[src/rtl/bnn_pkg.sv]
// Shared types and constants for the BNN output stage: FSM state type,
// default frame width and the majority-threshold helper.
package bnn_pkg;

  typedef enum logic {
    COLLECT = 1'b0,
    HOLD    = 1'b1
  } state_t;

  localparam int BNN_FRAME_BITS = 8;

  // Majority needs strictly more ones than this (integer half, ties lose).
  function automatic int majority_threshold(input int n_bits);
    return n_bits / 2;
  endfunction

endpackage

[src/rtl/bnn_frame_collector.sv]
// Packs 1-bit neuron decisions into an N_BITS frame with popcount/majority.
// Frame valid the cycle after the last bit; bits arriving while a frame is held are dropped (sticky overflow).
module bnn_frame_collector
  import bnn_pkg::*;
#(
  parameter int  N_BITS = BNN_FRAME_BITS,
  localparam int CNT_W  = $clog2(N_BITS + 1)
) (
  input  logic              clk,
  input  logic              rst_n,
  input  logic              clear,
  input  logic              bit_valid,
  input  logic              bit_in,
  input  logic              frame_ready,
  output logic              frame_valid,
  output logic [N_BITS-1:0] frame_data,
  output logic [CNT_W-1:0]  frame_popcount,
  output logic              frame_majority,
  output logic              overflow
);

  localparam int IDX_W  = $clog2(N_BITS);
  localparam int THRESH = majority_threshold(N_BITS);

  state_t            state;
  logic [IDX_W-1:0]  idx;
  logic [N_BITS-1:0] shreg;
  logic [CNT_W-1:0]  cnt;

  logic [N_BITS-1:0] next_data;
  logic [CNT_W-1:0]  next_cnt;
  logic              idx_last;

  // Frame contents as they would look with the current bit merged in, so the
  // completing bit can be registered straight onto the outputs.
  always_comb begin
    next_data      = shreg;
    next_data[idx] = bit_in;
    next_cnt       = cnt + CNT_W'(bit_in);
    idx_last       = (idx == IDX_W'(N_BITS - 1));
  end

  always_ff @(posedge clk or negedge rst_n) begin
    if (!rst_n) begin
      state          <= COLLECT;
      idx            <= '0;
      shreg          <= '0;
      cnt            <= '0;
      frame_valid    <= 1'b0;
      frame_data     <= '0;
      frame_popcount <= '0;
      frame_majority <= 1'b0;
      overflow       <= 1'b0;
    end else if (clear) begin
      state       <= COLLECT;
      idx         <= '0;
      shreg       <= '0;
      cnt         <= '0;
      frame_valid <= 1'b0;
      overflow    <= 1'b0;
    end else begin
      case (state)
        COLLECT: begin
          if (bit_valid) begin
            if (idx_last) begin
              frame_data     <= next_data;
              frame_popcount <= next_cnt;
              frame_majority <= (next_cnt > CNT_W'(THRESH));
              frame_valid    <= 1'b1;
              state          <= HOLD;
              idx            <= '0;
              shreg          <= '0;
              cnt            <= '0;
            end else begin
              shreg <= next_data;
              cnt   <= next_cnt;
              idx   <= idx + 1'b1;
            end
          end
        end
        HOLD: begin
          // No skid buffer: anything arriving here, handshake cycle included, is lost.
          if (bit_valid) overflow <= 1'b1;
          if (frame_ready) begin
            frame_valid <= 1'b0;
            state       <= COLLECT;
          end
        end
        default: state <= COLLECT;
      endcase
    end
  end

endmodule

[config.mk]
export PLATFORM = asap7
export DESIGN_NAME = bnn_frame_collector
export DESIGN_NICKNAME = d
export VERILOG_FILES = /design/src/rtl/bnn_pkg.sv /design/src/rtl/bnn_frame_collector.sv
export SDC_FILE = /design/constraint.sdc
export NUM_CORES = 1
export LEC_CHECK = 0
export BUFFER_PORTS_ARGS = -buffer_cell BUFx2_ASAP7_75t_R
export CORE_ASPECT_RATIO = 1.2
export CORE_MARGIN = 1
export CORE_UTILIZATION = 44
export CORNER = TC
export CTS_CLUSTER_SIZE = 30
export DETAILED_ROUTE_END_ITERATION = 10
export HOLD_SLACK_MARGIN = 8.0
export PLACE_DENSITY = 0.72
export SETUP_SLACK_MARGIN = 30.0
export SYNTH_ARGS = -nofsm -noshare
export SYNTH_HDL_FRONTEND = slang
export SYNTH_SLANG_ARGS = --single-unit
[constraint.sdc]
# times in ps, capacitances in fF
create_clock -name clk -period 223 [get_ports clk]
set_clock_uncertainty 5 [all_clocks]
set_input_delay 11.15 -clock clk [delete_from_list [all_inputs] [get_ports clk]]
set_output_delay 11.15 -clock clk [all_outputs]
set_load 1 [all_outputs]
Word-level counts from Yosys, hierarchy flattened
Index checks and enable logic that the tools add are counted.
W data, S select, Z words.

word-level totals
  register bits after elaboration = 31
  word-level logic and storage cells = 56

operators by class
  $add $sub $neg = 2
  magnitude comparators = 3
  equality and inequality tests = 5
  mux-type cells = 28
  bitwise operators = 2
  reductions and logical operators = 7

operators by type and width
  kind                   count
  $mux W8                4
  $mux W4                4
  $mux W1                12
  $mux W3                4
  $ne A3 B3 Y1 const B   3
  $bwmux W8              1
  $add A4 B1 Y4          1
  $gt A4 B3 Y1 const B   1
  $lt A3 B4 Y1 const B   1
  $pmux W1 S2            2
  $reduce_and A2 Y1      2
  $reduce_and A4 Y1      1
  $reduce_bool A2 Y1     2
  $add A3 B1 Y3 const B  1
  $demux W1 S3           1
  $eq A3 B3 Y1 const B   1
  $ge A3 B1 Y1 const B   1
  $reduce_and A3 Y1      1
  $ne A2 B2 Y1 const B   1
  $not A1 Y1             2
  $logic_and A1 B1 Y1    1

Logic depth before layout (Yosys ltp)
  word-level depth = 9
  depth in mapped cells = 6
  mapped depth without buffers = 3

Worst setup path before layout
No wires, ideal clock.

  kind = reg-to-reg
  start point = register idx[2]
  end point = register frame_data[5]
  library setup time = 19.0 ps
  arrival time = 214.6 ps
  data required time = 199.0 ps
  slack = -15.6 ps
  stages on the path, launching flop included = 5
  path buffers = 1
  clock period less this slack = 238.6 ps
  cells stage by stage = DFFASRHQNx1 INVx1 BUFx2 AND4x1 OA31x2

on the way
  longest elaborated chain between the ends = 5

RTL lines
  element                                                             RTL line                   text
  start, declared                                                     bnn_frame_collector.sv:26  logic [IDX_W-1:0] idx;
  start signal, assigned                                              bnn_frame_collector.sv:77  idx <= idx + 1'b1;
  $lt A3 B4 Y1 (not written as such) or $ge A3 B1 Y1 (tied branches)  bnn_frame_collector.sv:38  next_data[idx] = bit_in;
  $logic_and A1 B1 Y1 (not written as such)                           bnn_frame_collector.sv:38
  $mux W1 (not written as such)                                       bnn_frame_collector.sv:38
  $demux W1 S3                                                        bnn_frame_collector.sv:38
  $bwmux W8                                                           bnn_frame_collector.sv:38
  end signal, assigned                                                bnn_frame_collector.sv:66  frame_data <= next_data;
  end, declared                                                       bnn_frame_collector.sv:16  output logic [N_BITS-1:0] frame_data,

Several ways; a longest one is shown, not always the timed one.
A chain may end at the register's enable or synchronous reset.

Final worst setup path
  start point = register idx[0]
  end point = register frame_valid

on the way
  longest elaborated chain between the ends = 3

RTL lines
  element                      RTL line                   text
  $eq A3 B3 Y1                 bnn_frame_collector.sv:40  idx_last = (idx == IDX_W'(N_BITS - 1));
  $ne A3 B3 Y1 (no line)       n/a
  $reduce_and A3 Y1 (no line)  n/a
  end signal, assigned         bnn_frame_collector.sv:49  frame_valid <= 1'b0;
  end signal, assigned         bnn_frame_collector.sv:59  frame_valid <= 1'b0;
  end signal, assigned         bnn_frame_collector.sv:69  frame_valid <= 1'b1;
  end, declared                bnn_frame_collector.sv:15  output logic frame_valid,

Every way passes these cells.

==> metrics <==
outcome=complete, but fails checks; failing checks=setup timing; M3 WL=279 um; relative slew slack=59.5%; share of cells above drive strength 1=a little over two fifths; largest area contributor in the netlist=DFFASRHQNx1; Final Cycle Share=102%; Pwr Density=8720 nW/um^2; Setup TNS Final=-6.77 ps; WHS=~11 ps; maximum fanout along the worst path=9; drt wl/cell=around 1.7 um; vias per inst=6.17; Req. time, crit path=around 250 ps; fin cells=between 300 and 400; Mapped Avg Cell Area=0.159 um^2; Final setup viols=3; die area=99.6 um^2; most common cell in the netlist=INVx1; CP Capture Type=register; leakage power=0.0286 uW; maxcap violations=0; minimum clock period=227 ps; post-synthesis sequential area ratio=about 41%; residual DRC count=0; Top FF cell, synth=DFFASRHQNx1; WP data arrival=roughly 250 ps; final hold viol count=0; M4 wire length=~30 um; H-tree depth=2; # diodes=0; Initial Utilization=44.7%; Max VDD drop=0.00284 V; final wirelength=534 um; Rows=32; Die W=9.28 um; Clk pin slew, worst setup/hold paths=between 30 and 40 ps; CP Class=register to register; Routed Antenna Nets=0; GRT Resource Usage Total=approximately 7%; master cell of the clock root buffer=BUFx2; CTS tree=done; DR vias=1994; DR pass1 iterations=3; Area growth syn-to-layout=31.6%; post-synth top area share=40.7%; Overflow after GRT=0; Detailed Place HPWL=374 um; kind of start point of the critical path=register; CTS Buf Count=5; FMAX=4410 MHz; YS warnings=1; routed length on M2=a little over 200 um; Final GP Congestion=between 0.5 and 0.6; Worst-Margin Slew=130 ps; Post-Syn Area=about 28 um^2; Clock Sinks=30; vias in the first global route=1878; # placed instances=just under 300; largest net degree at the start of global routing=31; synth cell count leaders=INVx1, DFFASRHQNx1, AO31x2; fin nets=between 200 and 300; Worst Hold Class=input pin to register; top cells by area, synth=DFFASRHQNx1, AO31x2, OA31x2; Final Max Slew Viols=0; Post-Synthesis Cells=176; first-pass GRT wire length=884 um; Port Buffers=20; Core ar.=62.5 um^2; total power=approximately 320 uW; pre-CTS WS=-15.9 ps; top-level I/O count=21; Clock Path Buffers=2; FF+latch count, synth=30; asr flop ratio synth=100%; final setup margin=-3.68 ps; post-synth cell types=27; Die Y=10.7 um; DRT iter0 DRCs=46; unrepaired setup endpoints after global routing=yes; worst skew pair latency=49 ps
==> cell usage in the layout, fill, tap and decap left out <==
cell type,Yosys,final
AND2x2,3,3
AND3x1,2,1
AND3x2,0,1
AND4x1,8,8
AO21x1,7,7
AO31x2,14,14
AO32x1,9,9
AOI21x1,4,5
AOI221x1,1,1
AOI22x1,1,1
BUFx10,0,1
BUFx12f,0,1
BUFx2,11,37
BUFx3,0,18
BUFx4,0,1
BUFx6f,3,9
BUFx8,0,1
DFFASRHQNx1,30,30
INVx1,31,28
INVx2,0,2
INVx8,0,1
NAND2x1,7,5
NAND2x2,0,2
NAND3x1,1,1
NOR2x1,3,2
NOR2x2,0,1
NOR3x1,3,2
NOR3x2,0,2
OA21x2,2,2
OA31x2,13,13
OAI21x1,2,2
OAI22x1,1,1
OR3x1,6,6
OR4x1,8,8
OR5x1,1,1
TIEHIx1,1,30
XNOR2x2,2,2
==> per-stage QoR <==
stage / util (%) / cell area (um^2)
after floorplan: - / 29.6
after global placement: 52.9 / 33.1
after detailed placement: 52.9 / 33.1
after CTS: 58.8 / 36.8
after global routing: 58.9 / 36.8
final: 58.9 / 36.8
==> final timing paths <==
check,endpoint,depth (start not counted),slack (ps),start
min in group asynchronous,frame_data[4]$_DFFE_PN0P_,4,19,rst_n
hold reg to reg,frame_data[3]$_DFFE_PN0P_,1,52,frame_data[3]$_DFFE_PN0P_
max in group asynchronous,idx[2]$_DFFE_PN0P_,4,158,rst_n
hold / removal,frame_valid$_DFFE_PN0P_,4,11,clear
setup reg to reg,frame_valid$_DFFE_PN0P_,5,-4,idx[0]$_DFFE_PN0P_
setup / recovery,frame_valid$_DFFE_PN0P_,5,-4,idx[0]$_DFFE_PN0P_
==> routing by layer <==
layer	vias to the layer above	share of wire, %	global-route usage (%)
M4	18	5.6	1.18
M1	765	-	-
M5	0	3.6	2.40
M7	-	0	0
M3	93	52	14.8
M2	1118	38	14.8
M6	0	0	0
==> cell families (layout without fill, tap and decap cells) <==
group	count (synthesis)	in the layout	share of synthesized area (%)
flops	30	30	40.7
simple gates	42	43	15.1
xor+xnor	2	2	1.15
other cells	1	30	0.156
compound gates	54	55	32.8
buf+inv	47	99	10.1
==> layout make-up <==
cell class	count	area [um^2]
Tie cell	30	1.31
Clock buffer	8	0.816
Inverter	31	1.49
Tap cell	64	1.87
Multi-Input combinational cell	100	14.4
Sequential cell	30	11.4
Fill cell	291	25.7
Timing Repair Buffer	60	5.51
==> sequential cells by signal, summed over array words and instances, names as in the netlist <==
| signal | count |
|---|---|
| frame_data | 8 |
| overflow | 1 |
| shreg | 7 |
| frame_majority | 1 |
| state | 1 |
| idx | 3 |
| frame_popcount | 4 |
| frame_valid | 1 |
| cnt | 4 |
==> power by group <==
part	switching [uW]	internal, uW	leakage, uW
registers	8.30	103	0.00443
clock network	54.3	60.7	0.000955
logic	52.7	41.7	0.0232
total	115	206	0.0286
==> repair_timing <==
| action | CTS | global route |
|---|---|---|
| endpoints found under the setup margin | 29 | 29 |
| resized for setup | 19 | 2 |
| pin swaps | 13 | 3 |
| hold buffers | 11 | 0 |
| setup buffers | 9 | 0 |
| cloned | 4 | 0 |
| endpoints found under the hold margin | 46 | 0 |
==> worst max-delay path, cell delays in order, from the launching register on <==
cell and delay [ps]:
DFFASRHQNx1 70, BUFx3 27, OR3x1 31, OR3x1 33, BUFx6f 23, AOI221x1 16
Power figures use the tool's default switching activity.
